<file path="src/rtl/rng_arbiter_if.sv">
// Bundle of request/seed/response signals between game-logic requesters
// and the shared random-number arbiter.
interface rng_arbiter_if #(
  parameter int N_REQ = 4
);
  logic [N_REQ-1:0] req;
  logic             seed_we;
  logic [9:0]       seed;
  logic [N_REQ-1:0] ack;
  logic [9:0]       rnd_value;
  logic [2:0]       grant_id;
  logic             busy;

  // Requester / host side
  modport master (
    output req, seed_we, seed,
    input  ack, rnd_value, grant_id, busy
  );

  // Arbiter side
  modport slave (
    input  req, seed_we, seed,
    output ack, rnd_value, grant_id, busy
  );
endinterface

</file>
<file path="src/rtl/rng_arbiter.sv">
// Round-robin arbiter sharing one 10-bit Fibonacci LFSR between N_REQ
// requesters. Each grant runs the LFSR STEPS times so the delivered value
// is fully refreshed, then pulses a one-hot ack for one cycle.
module rng_arbiter #(
  parameter int         N_REQ = 4,
  parameter int         STEPS = 10,
  parameter logic [9:0] SEED  = 10'h00F
) (
  input logic         clk,
  input logic         reset,
  rng_arbiter_if.slave bus
);

  localparam int IDX_W = $clog2(N_REQ);

  typedef enum logic [1:0] {IDLE, SHIFT, DONE} state_t;

  state_t           state_reg, state_next;
  logic [9:0]       lfsr_reg, lfsr_next;
  logic [3:0]       cnt_reg, cnt_next;
  logic [IDX_W-1:0] grant_reg, grant_next;
  logic [IDX_W-1:0] last_reg, last_next;
  logic [N_REQ-1:0] ack_reg, ack_next;
  logic [9:0]       rnd_reg, rnd_next;

  // Candidate requester indices in priority order: offset 0 is last+1.
  logic [IDX_W-1:0] cand_idx [N_REQ];
  logic             pick_valid;
  logic [IDX_W-1:0] pick_idx;

  genvar gi;
  generate
    for (gi = 0; gi < N_REQ; gi++) begin : g_cand
      assign cand_idx[gi] = IDX_W'((32'(last_reg) + gi + 1) % N_REQ);
    end
  endgenerate

  // Round-robin pick: scan from the lowest-priority offset down so the
  // nearest set request after the last grant wins.
  always_comb begin
    pick_valid = 1'b0;
    pick_idx   = last_reg;
    for (int i = N_REQ - 1; i >= 0; i--) begin
      if (bus.req[cand_idx[i]]) begin
        pick_valid = 1'b1;
        pick_idx   = cand_idx[i];
      end
    end
  end

  // Next-state and datapath decode for the IDLE/SHIFT/DONE controller.
  always_comb begin
    state_next = state_reg;
    lfsr_next  = lfsr_reg;
    cnt_next   = cnt_reg;
    grant_next = grant_reg;
    last_next  = last_reg;
    ack_next   = '0;
    rnd_next   = rnd_reg;
    case (state_reg)
      IDLE: begin
        if (bus.seed_we) begin
          // A zero seed would lock the LFSR, so substitute the default.
          lfsr_next = (bus.seed == 10'd0) ? SEED : bus.seed;
        end else if (pick_valid) begin
          grant_next = pick_idx;
          cnt_next   = 4'd0;
          state_next = SHIFT;
        end
      end
      SHIFT: begin
        lfsr_next = {lfsr_reg[8:0], lfsr_reg[9] ^ lfsr_reg[6]};
        cnt_next  = cnt_reg + 4'd1;
        if (cnt_reg == 4'(STEPS - 1)) begin
          state_next = DONE;
        end
      end
      DONE: begin
        rnd_next             = lfsr_reg;
        ack_next[grant_reg]  = 1'b1;
        last_next            = grant_reg;
        state_next           = IDLE;
      end
      default: begin
        state_next = IDLE;
      end
    endcase
  end

  // State and datapath registers; reset aborts any in-flight grant.
  always_ff @(posedge clk) begin
    if (reset) begin
      state_reg <= IDLE;
      lfsr_reg  <= SEED;
      cnt_reg   <= 4'd0;
      grant_reg <= '0;
      last_reg  <= IDX_W'(N_REQ - 1);
      ack_reg   <= '0;
      rnd_reg   <= 10'd0;
    end else begin
      state_reg <= state_next;
      lfsr_reg  <= lfsr_next;
      cnt_reg   <= cnt_next;
      grant_reg <= grant_next;
      last_reg  <= last_next;
      ack_reg   <= ack_next;
      rnd_reg   <= rnd_next;
    end
  end

  assign bus.ack       = ack_reg;
  assign bus.rnd_value = rnd_reg;
  assign bus.grant_id  = 3'(grant_reg);
  assign bus.busy      = (state_reg != IDLE);

endmodule

</file>
<file path="src/flat_wrapper.sv">
// flat-port wrapper written by rule: the top's interface ports become plain ports
module rng_arbiter_flat 
#(
  parameter int         N_REQ = 4,
  parameter int         STEPS = 10,
  parameter logic [9:0] SEED  = 10'h00F
)
  (clk, reset, bus_req, bus_seed_we, bus_seed, bus_ack, bus_rnd_value, bus_grant_id, bus_busy);
  rng_arbiter_if #(.N_REQ(N_REQ)) bus_i ();
  input logic clk;
  input logic reset;
  input wire logic [$bits(bus_i.req)-1:0] bus_req;
  input wire logic [$bits(bus_i.seed_we)-1:0] bus_seed_we;
  input wire logic [$bits(bus_i.seed)-1:0] bus_seed;
  output wire logic [$bits(bus_i.ack)-1:0] bus_ack;
  output wire logic [$bits(bus_i.rnd_value)-1:0] bus_rnd_value;
  output wire logic [$bits(bus_i.grant_id)-1:0] bus_grant_id;
  output wire logic [$bits(bus_i.busy)-1:0] bus_busy;
  assign bus_i.req = bus_req;
  assign bus_i.seed_we = bus_seed_we;
  assign bus_i.seed = bus_seed;
  assign bus_ack = bus_i.ack;
  assign bus_rnd_value = bus_i.rnd_value;
  assign bus_grant_id = bus_i.grant_id;
  assign bus_busy = bus_i.busy;
  rng_arbiter #(.N_REQ(N_REQ), .STEPS(STEPS), .SEED(SEED)) u_core (.clk(clk), .reset(reset), .bus(bus_i));
endmodule
</file>
<file path="config.mk">
export PLATFORM = ihp-sg13g2
export DESIGN_NAME = rng_arbiter_flat
export DESIGN_NICKNAME = d
export VERILOG_FILES = /design/src/rtl/rng_arbiter_if.sv /design/src/rtl/rng_arbiter.sv /design/src/flat_wrapper.sv
export SDC_FILE = /design/constraint.sdc
export NUM_CORES = 1
export LEC_CHECK = 0
export ABC_AREA = 1
export BUFFER_PORTS_ARGS = -buffer_cell sg13g2_buf_2
export CAP_MARGIN = 0
export CORE_MARGIN = 18
export CORE_UTILIZATION = 30
export CTS_BUF_LIST = sg13g2_buf_8
export DETAILED_ROUTE_END_ITERATION = 10
export PLACE_DENSITY = 0.56
export RECOVER_POWER = 25
export SYNTH_ARGS = -nofsm -noshare
export SYNTH_HDL_FRONTEND = slang
export SYNTH_SLANG_ARGS = --single-unit
</file>
<file path="constraint.sdc">
create_clock -name clk -period 1.9 [get_ports clk]
set_clock_uncertainty 0.15 [all_clocks]
set_input_delay 0.19 -clock clk [delete_from_list [all_inputs] [get_ports clk]]
set_output_delay 0.19 -clock clk [all_outputs]
set_load 0.02 [all_outputs]
</file>
==> results of run 1 <==
[final timing paths]
kind,from,to,slack [ps],depth (start not counted)
hold / removal,reset,u_core.cnt_reg[1],40,2
hold reg to reg,u_core.lfsr_reg[9],u_core.bus.rnd_value[9],160,2
setup reg to reg,u_core.state_reg[1],u_core.lfsr_reg[5],570,8
setup / recovery,u_core.state_reg[1],u_core.lfsr_reg[5],570,8
[layer usage]
layer	track usage, %	share of wire, %	wire, um
Metal2	11.0	57	3280
Metal3	6.91	43	2500
Metal4	0	0.26	15
Metal5	0	0	0
[cells in the final DEF, fill, tap and decap left out, types with 3 or more instances in the layout]
cell and count:
sg13g2_nor2_2 6, sg13g2_inv_2 3, sg13g2_nor4_1 3, sg13g2_nand3_1 7
sg13g2_dfrbpq_1 34, sg13g2_buf_1 25, sg13g2_xnor2_1 3, sg13g2_buf_2 21
sg13g2_buf_8 9, sg13g2_nor2_1 23, sg13g2_nand2_2 4, sg13g2_nor3_1 3
sg13g2_o21ai_1 27, sg13g2_a21oi_1 33, sg13g2_nand2_1 31, sg13g2_inv_1 29
sg13g2_tiehi 34
[cell families after synthesis]
logic type | count (synthesis) | share of synthesized area (%)
other | 2 | 0.448
AO/OA/AOI/OAI | 62 | 17.6
AND/OR/NAND/NOR | 81 | 20.7
buffers and inverters | 36 | 7.96
flip-flops | 34 | 51.5
XOR/XNOR | 4 | 1.79
[Yosys cell counts, drive strengths merged]
| master | number |
|---|---|
| a21oi | 34 |
| a22oi | 1 |
| buf | 9 |
| dfrbpq | 34 |
| inv | 27 |
| nand2 | 35 |
| nand2b | 2 |
| nand3 | 7 |
| nand3b | 1 |
| nand4 | 1 |
| nor2 | 29 |
| nor3 | 3 |
| nor4 | 3 |
| o21ai | 27 |
| tiehi | 1 |
| tielo | 1 |
| xnor2 | 3 |
| xor2 | 1 |
[power groups by stage]
stage	clock, mW	combinational [mW]	sequential (mW)
global placement	0	0.127	1.02
floorplan	0	0.0889	1.01
detailed placement	0	0.127	1.02
global route	0.621	0.147	1.01
finish	0.565	0.127	1.01
CTS	0.585	0.128	1.01
[area by class of cell]
cell class | count | area [sq um] | area share, %
flip-flops and latches | 34 | 1670 | 41.7
clock buffers | 9 | 212 | 5.32
multi-input cells | 147 | 1300 | 32.5
inverters | 27 | 158 | 3.95
tie cells | 35 | 254 | 6.36
clock inverters | 6 | 32.7 | 0.818
repair buffers | 46 | 372 | 9.31
[stage by stage]
step / cells / setup WS [ps] / utilization (%)
after global placement: 289 / 616 / 35.8
after floorplan: 252 / 810 / -
after global routing: 304 / 424 / 37.9
final: 304 / 570 / 37.9
after detailed placement: 289 / 578 / 35.8
after CTS: 304 / 565 / 38.1
[worst register-to-register path, stage by stage (launching register included)]
cell,delay [ps]
sg13g2_dfrbpq_1,220
sg13g2_inv_1,60
sg13g2_nand2_1,60
sg13g2_nor2_2,50
sg13g2_nor2_2,100
sg13g2_buf_1,200
sg13g2_buf_1,210
sg13g2_o21ai_1,90
sg13g2_a21oi_1,70
==> results_dict.tcl, run 1 <==
set metrics [dict create \
    place.gp.congestion 0.459 \
    post_synth_num_cell_types 26 \
    grt_start_max_net_pins 9 \
    tightest_slew_ps 185 \
    dieWidth_um 140 \
    fill_cell_count 700 \
    cp-end-kind "flop" \
    die_height_um 140 \
    ys.warnings.count 1 \
    final_layout_size_suffix_gt1_share_pct 15.1 \
    placed_area_sq_mm 0.00377 \
    grt.total_usage_pct 4.36 \
    clk_transition_reported_paths_ps 30 \
    number_of_antenna_violating_nets_in_the_routed_design 0 \
    initial_core_util_pct 30.7 \
    worst_ir_drop_vdd_v 0.00222 \
    finish.net_count 317 \
    critical_path.top_delay_family "buffers and inverters" \
    max_fanout_violation_count 0 \
    clk_path_buf_depth 2 \
    clkLatencyLatePin_ps 170 \
    tritoncts.num_buffers 9 \
    cts.sinks 34 \
    required_ps 1790 \
    routed_wl_mm 5.79 \
    cts-htree-levels 3 \
    timing.critical_path.fanout_max 8 \
    synthDominantAreaCellType "sg13g2_dfrbpq_1" \
    drv_cap 0 \
    netlist_instances 219 \
    grt.overflow.total 0 \
    detail_route.drc_violations 0 \
    crit_slowest_cell "sg13g2_dfrbpq_1" \
    vias 1520 \
    post-cts-setup-buffers 0 \
    grt_first_pass_wirelength_mm 9.30 \
    netSwitchingFraction_pct 18.0 \
    syn_area_sq_mm 0.00324 \
    io-pin-count 35 \
    power_report.internal_total_mw 1.39 \
    crit_path_max_incr_delay_ps 220 \
    p_switching_uw 306 \
    postLayoutCellArea_sq_mm 0.00399 \
    static_leakage_power_nw 420 \
    firstDrtPassIters 4 \
    drt-wirelength-per-cell_um 19.0 \
    holdCritPathClass "primary input to flop" \
    power_frac_comb_pct 7.5 \
    rsz0062_at_grt "no" \
    fp-row-count 27 \
    worstPathArrival_ps 1220 \
    slew_viol_final 0 \
    post_cts_resize_count 0 \
    routed_via_density 5.00 \
    final_report_setup_violation_count 0 \
    area_delta_synth_final_pct 23.4 \
    drt_first_iter_violations 62 \
    die-area_sq_mm 0.0196 \
    via_count_of_the_first_global_routing_pass 1560 \
    hold-worst-slack_ps 37.3 \
    power_frac_seq_pct 59.3 \
    synth-seq-cells 34 \
    grt_antenna_before_repair 0 \
    maxClockFrequency_mhz 752 \
    path_buf_inv 3 \
    maxSlewHeadroom_pct 92.6 \
    power.density_mw_per_mm2 426 \
    pwr-share-clk_pct 33.2 \
    start_kind "flop" \
    outcome "completed" \
    fin_crit_ps 1330 \
    detailedPlacementHpwl_mm 4.63 \
    syn_area_per_cell_sq_um 14.8 \
    worst-setup-path-type "flop to flop" \
    netlist.area_leader.share_pct 51.5 \
    finalHoldViolCount 0 \
    hold_buffer_count_at_cts 0 \
    cts_tree "built" \
    power.total_mw 1.70 \
    floorplan.core_area_sq_mm 0.0105 \
    synth-seq-area-share_pct 51.5 \
    antenna-diode-count 0 \
    min_period_over_period_pct 70.0 \
    worstPathCellList "inv_1 -> nand2_1 -> nor2_2 -> nor2_2 -> buf_1 -> buf_1 -> o21ai_1 -> a21oi_1" \
    io_buffers 33 \
    setup_total_negative_slack_ps 0 \
    synth_top_cells_by_area "sg13g2_dfrbpq_1, sg13g2_a21oi_1, sg13g2_o21ai_1" \
    well_tap_count 0 \
    root_buffer "sg13g2_buf_8" \
]
Note: power is estimated with default switching activity, not from simulation.
==> inputs of run 2 (changes only) <==
--- a/config.mk
+++ b/config.mk
@@ -5,14 +5,14 @@
 export SDC_FILE = /design/constraint.sdc
 export NUM_CORES = 1
 export LEC_CHECK = 0
-export ABC_AREA = 1
+export ABC_AREA = 0
 export BUFFER_PORTS_ARGS = -buffer_cell sg13g2_buf_2
 export CAP_MARGIN = 0
 export CORE_MARGIN = 18
 export CORE_UTILIZATION = 30
 export CTS_BUF_LIST = sg13g2_buf_8
 export DETAILED_ROUTE_END_ITERATION = 10
-export PLACE_DENSITY = 0.56
+export PLACE_DENSITY = 0.58
 export RECOVER_POWER = 25
 export SYNTH_ARGS = -nofsm -noshare
 export SYNTH_HDL_FRONTEND = slang
==> constraint.sdc (replaced) <==
create_clock -name clk -period 1.2 [get_ports clk]
set_clock_uncertainty 0.15 [all_clocks]
set_input_delay 0.12 -clock clk [delete_from_list [all_inputs] [get_ports clk]]
set_output_delay 0.12 -clock clk [all_outputs]
set_load 0.02 [all_outputs]
==> results_dict.tcl, run 2 <==
set metrics [dict create \
    static_leakage_power_nw 392 \
    final_report_setup_violation_count 0 \
    synthDominantAreaCellType "sg13g2_dfrbpq_1" \
    outcome "completed" \
    place.gp.congestion 0.486 \
    cts.sinks 34 \
    worst_ir_drop_vdd_v 0.00475 \
    timing.critical_path.fanout_max 8 \
    fill_cell_count 668 \
    netlist_instances 189 \
    number_of_antenna_violating_nets_in_the_routed_design 0 \
    floorplan.core_area_sq_mm 0.0100 \
    root_buffer "sg13g2_buf_8" \
    final_layout_size_suffix_gt1_share_pct 13.4 \
    synth-seq-cells 34 \
    holdCritPathClass "primary input to flop" \
    crit_path_max_incr_delay_ps 220 \
    antenna-diode-count 0 \
    post_cts_resize_count 0 \
    drv_cap 0 \
    clk_transition_reported_paths_ps 30 \
    vias 1452 \
    fin_crit_ps 1100 \
    synth-seq-area-share_pct 53.3 \
    register_to_register_path_setup_slack_ps 100 \
    die_height_um 138 \
    power.density_mw_per_mm2 685 \
    maxClockFrequency_mhz 905 \
    grt_antenna_before_repair 0 \
    finalHoldViolCount 0 \
    start_kind "flop" \
    tritoncts.num_buffers 9 \
    syn_area_sq_mm 0.00312 \
    grt_first_pass_wirelength_mm 8.99 \
    yosys.cell_count.top_type "sg13g2_dfrbpq_1" \
    drt_first_iter_violations 93 \
    hold-worst-slack_ps 70.8 \
    crit_slowest_cell "sg13g2_dfrbpq_1" \
    rsz0062_at_grt "no" \
    initial_core_util_pct 31.2 \
    firstDrtPassIters 4 \
    max_fanout_violation_count 0 \
    finish.net_count 289 \
    synth.cells.most_frequent "sg13g2_dfrbpq_1, sg13g2_nor2_1, sg13g2_nand2_1" \
    synth_top_cells_by_area "sg13g2_dfrbpq_1, sg13g2_nor2_1, sg13g2_a21oi_1" \
    clkLatencyLatePin_ps 170 \
    grt.overflow.total 0 \
    fp-row-count 26 \
    well_tap_count 0 \
    slew_viol_final 0 \
    cts_tree "built" \
    grt.total_usage_pct 4.36 \
    die-area_sq_mm 0.0191 \
    post_synth_num_cell_types 29 \
    dieWidth_um 138 \
    cp-end-kind "flop" \
    routed_wl_mm 5.62 \
    worstPathCellList "buf_1 -> nand2b_1 -> buf_2 -> mux2_1 -> nor2_1 -> nor3_1" \
    detailedPlacementHpwl_mm 4.41 \
    routed_via_density 5.26 \
    detail_route.drc_violations 0 \
    netlist.area_leader.share_pct 53.3 \
    required_ps 1090 \
    regArea_sq_mm 0.00167 \
    ys.warnings.count 1 \
    worstPathArrival_ps 1000 \
    tightest_slew_ps 268 \
    io_buffers 33 \
    syn_area_per_cell_sq_um 16.5 \
    clk_path_buf_depth 2 \
    ys_dominant_reg_cell "sg13g2_dfrbpq_1" \
    worst-setup-path-type "flop to flop" \
    multi_input_gate_area_sq_mm 0.00128 \
    final_cell_mix "sg13g2_dfrbpq_1, sg13g2_tiehi, sg13g2_buf_1" \
    maxSlewHeadroom_pct 89.3 \
    area_delta_synth_final_pct 24.7 \
    via_count_of_the_first_global_routing_pass 1464 \
    cts-htree-levels 3 \
    grt_start_max_net_pins 9 \
    setup_total_negative_slack_ps 0 \
    io-pin-count 35 \
    min_period_over_period_pct 92.1 \
    drt-wirelength-per-cell_um 20.4 \
]
==> run 2: metrics by stage <==
| stage | instances | utilization, % | worst slack (ps) | total power [mW] | area [sq um] |
|---|---|---|---|---|---|
| floorplan | 222 | - | 152 | 1.73 | 3360 |
| global placement | 260 | 36.6 | 79.7 | 1.78 | 3670 |
| detailed placement | 260 | 36.6 | 69.7 | 1.78 | 3670 |
| CTS | 275 | 39.1 | 62.1 | 2.69 | 3910 |
| global route | 276 | 39.0 | 11.6 | 2.77 | 3900 |
| finish | 276 | 39.0 | 95.3 | 2.67 | 3900 |
==> run 2: critical path, delay by kind of cell (launching register included) <==
kind	cells	cell delay, ps
buffers and inverters	2	280
and+or+nand+nor	3	170
muxes	1	150
DFF	1	220
==> run 2: layer usage <==
metal	GRT usage, %	vias up	wire length [um]
Metal3	7.39	19	2580
Metal5	0	-	0
Metal1	-	807	-
Metal4	0	0	126
Metal2	10.4	626	2910
==> run 2: power breakdown <==
part           internal [mW]  switching, mW  total [mW]
Combinational         0.0833         0.0990       0.182
Sequential              1.57         0.0247        1.59
Clock                  0.564          0.333       0.898
==> run 2: what timing repair did <==
action	in CTS	in global routing
hold buffers	0	0
setup endpoints to repair	0	4
setup buffers	0	1
==> run 2: final timing paths <==
kind                             end                    start  cells past startpoint
max               u_core.lfsr_reg[5]      u_core.state_reg[0]                      6
min               u_core.last_reg[0]                    reset                      3
max reg2reg       u_core.lfsr_reg[5]      u_core.state_reg[0]                      6
min reg2reg  u_core.bus.rnd_value[9]  u_core.bus.rnd_value[9]                      2
==> run 2: cell families after synthesis <==
| group | synth area share (%) |
|---|---|
| buf+inv | 5.23 |
| flops | 53.3 |
| other cells | 0.465 |
| compound gates | 11.0 |
| simple gates | 25.4 |
| xor+xnor | 0.465 |
| mux | 4.07 |
==> run 2: area by class of cell <==
cell class,count,share of cell area (%)
multi-input cells,134,32.9
repair buffers,51,10.6
inverters,7,0.978
tie cells,35,6.52
clock inverters,6,0.838
flip-flops and latches,34,42.8
clock buffers,9,5.45
==> inputs of run 3 (changes only) <==
--- a/config.mk
+++ b/config.mk
@@ -5,7 +5,7 @@
 export SDC_FILE = /design/constraint.sdc
 export NUM_CORES = 1
 export LEC_CHECK = 0
-export ABC_AREA = 0
+export ABC_AREA = 1
 export BUFFER_PORTS_ARGS = -buffer_cell sg13g2_buf_2
 export CAP_MARGIN = 0
 export CORE_MARGIN = 18
@@ -13,7 +13,6 @@
 export CTS_BUF_LIST = sg13g2_buf_8
 export DETAILED_ROUTE_END_ITERATION = 10
 export PLACE_DENSITY = 0.58
-export RECOVER_POWER = 25
 export SYNTH_ARGS = -nofsm -noshare
 export SYNTH_HDL_FRONTEND = slang
 export SYNTH_SLANG_ARGS = --single-unit
==> results_dict.tcl, run 3 (same netlist as run 1, synthesis figures left out) <==
set metrics [dict create \
    outcome "completed" \
    crit_slowest_cell "sg13g2_dfrbpq_2" \
    grt.total_usage_pct 4.35 \
    antenna-diode-count 0 \
    floorplan.core_area_sq_mm 0.0105 \
    tritoncts.num_buffers 9 \
    most_frequent_standard_cell_in_the_layout_excluding_fill_and_tap_cells "sg13g2_buf_2" \
    io-pin-count 35 \
    tightest_slew_ps 193 \
    cp-end-kind "flop" \
    finalHoldViolCount 0 \
    worst-setup-path-type "flop to flop" \
    metal3_wirelength_mm 2.53 \
    die-area_sq_mm 0.0196 \
    rr_worst_depth 9 \
    power_frac_seq_pct 59.2 \
    worstPathCellList "buf_2 -> xor2_1 -> nor2_1 -> nor2_1 -> nand2_1 -> nand2_1 -> nand2_1 -> nand3_1 -> nand2_1" \
    start_kind "flop" \
    number_of_antenna_violating_nets_in_the_routed_design 0 \
    final_layout_size_suffix_gt1_share_pct 21.2 \
    grt_start_max_net_pins 9 \
    crit_path_max_incr_delay_ps 240 \
    holdCritPathClass "primary input to flop" \
    fin_crit_ps 1130 \
    place.gp.congestion 0.462 \
    clkLatencyLatePin_ps 170 \
    power_report.internal_total_mw 2.22 \
    min_period_over_period_pct 94.3 \
    timing.hold.worst_path_depth 3 \
    register_to_register_path_setup_slack_ps 70 \
    fill_cell_count 689 \
    finish.net_count 324 \
    post-place-ws_ps 18.0 \
    path_buf_inv 1 \
    final_cell_mix "sg13g2_buf_2, sg13g2_tiehi, sg13g2_a21oi_1, sg13g2_dfrbpq_1, sg13g2_nand2_1" \
    min_from "bus_seed[8]" \
    grt_antenna_before_repair 0 \
    detailedPlacementHpwl_mm 4.42 \
    well_tap_count 0 \
    setup_total_negative_slack_ps 0 \
    firstDrtPassIters 4 \
    via_count_of_the_first_global_routing_pass 1589 \
    p_switching_uw 482 \
    critical_path.top_delay_family "simple AND/OR/NAND/NOR gates" \
    dieWidth_um 140 \
    area_delta_synth_final_pct 26.8 \
    hold-worst-slack_ps 18.3 \
    route.layer.metal2.wl_mm 3.25 \
    cts_tree "built" \
    dr_wl_metal4_um 99 \
    routed_via_density 5.14 \
    power.density_mw_per_mm2 658 \
    drv_cap 0 \
    maxClockFrequency_mhz 884 \
    fp-row-count 27 \
    multi_input_gate_area_sq_mm 0.00131 \
    hold_buffer_count_at_cts 0 \
    rsz0062_at_grt "yes" \
    regArea_sq_mm 0.00167 \
    power_frac_comb_pct 7.9 \
    clk_transition_reported_paths_ps 30 \
    worstReg2RegStart "u_core.last_reg[0]" \
    drt_first_iter_violations 88 \
    grt.overflow.total 0 \
    worstHoldEndpoint "u_core.lfsr_reg[8]" \
    root_buffer "sg13g2_buf_8" \
    worst_ir_drop_vdd_v 0.00593 \
    routed_wl_mm 5.88 \
    required_ps 1100 \
    cts.sinks 34 \
    maxSlewHeadroom_pct 92.3 \
    critical_path.reg2reg.endpoint "u_core.grant_reg[0]" \
    detail_route.drc_violations 0 \
    clk_path_buf_depth 2 \
    drt-wirelength-per-cell_um 18.9 \
    power.total_mw 2.70 \
    final_util_pct 39.0 \
    grt_first_pass_wirelength_mm 9.35 \
    io_buffers 33 \
    cts-htree-levels 3 \
    pwr-share-clk_pct 33.0 \
    postLayoutSetupSlackWorst_ps 68.7 \
    vias 1600 \
    slew_viol_final 0 \
    die_height_um 140 \
    max_fanout_violation_count 0 \
    timing.critical_path.fanout_max 7 \
    path_common_cell "sg13g2_nand2_1" \
    static_leakage_power_nw 419 \
    final_report_setup_violation_count 0 \
    initial_core_util_pct 30.7 \
    netSwitchingFraction_pct 17.9 \
    worstPathArrival_ps 1040 \
]
[run 3: cell count changes in the layout (fill, tap and decap cells not counted), moves of 8 or more]
cell             previous run  this run
sg13g2_buf_2               23        36
sg13g2_nand2b_1             9         1
sg13g2_a21oi_1             20        33
sg13g2_o21ai_1              4        27
sg13g2_buf_1               28        15
sg13g2_inv_1               13        29
[run 3: final cells by class]
class / count / share of cell area (%)
clock buffer: 9 / 5.17
clock inverter: 6 / 0.796
inverter: 27 / 3.85
multi-input combinational: 147 / 31.8
sequential: 34 / 40.6
tie: 35 / 6.19
timing repair buffer: 53 / 11.5
[run 3: stage by stage]
stage / std cells / cell area, sq um
detailed placement: 291 / 3810
global placement: 291 / 3810
CTS: 306 / 4050
floorplan: 252 / 3480
finish: 311 / 4100
global route: 311 / 4100
[run 3: how the worst max path moves through the flow]
stage	start	endpoint	slack [ps]	cells after the start
floorplan	u_core.state_reg[1]	u_core.lfsr_reg[4]	110	7
CTS	u_core.last_reg[0]	u_core.cnt_reg[3]	3	7
finish	u_core.last_reg[0]	u_core.grant_reg[0]	70	9
global route	u_core.last_reg[0]	u_core.grant_reg[0]	-50	9
detailed placement	u_core.last_reg[0]	u_core.cnt_reg[3]	20	7
global placement	u_core.last_reg[0]	u_core.cnt_reg[1]	40	7
[run 3: repair_timing]
item                                    CTS  global route
resized for setup                         0             5
endpoints found under the hold margin     0             0
endpoints found under the setup margin    0            17
setup buffers                             0             5
[run 3: worst min-delay path: stages]
cell	delay, ps
sg13g2_buf_2	60
sg13g2_a21oi_1	60
sg13g2_a21oi_1	60
[run 3: layer usage]
layer   part of all wire (%)  track usage, %  vias to the layer above
Metal1                     -               -                      884
Metal2                    55            10.9                      698
Metal3                    43            6.94                       18
Metal4                   1.7               0                        0
Metal5                     0               0                        -
[run 3: power groups by stage]
stage	registers, mW	logic [mW]	clock network [mW]
final	1.60	0.212	0.890
after global routing	1.60	0.242	0.973
after detailed placement	1.61	0.201	0
after CTS	1.60	0.202	0.918
after global placement	1.61	0.200	0
after floorplan	1.60	0.141	0
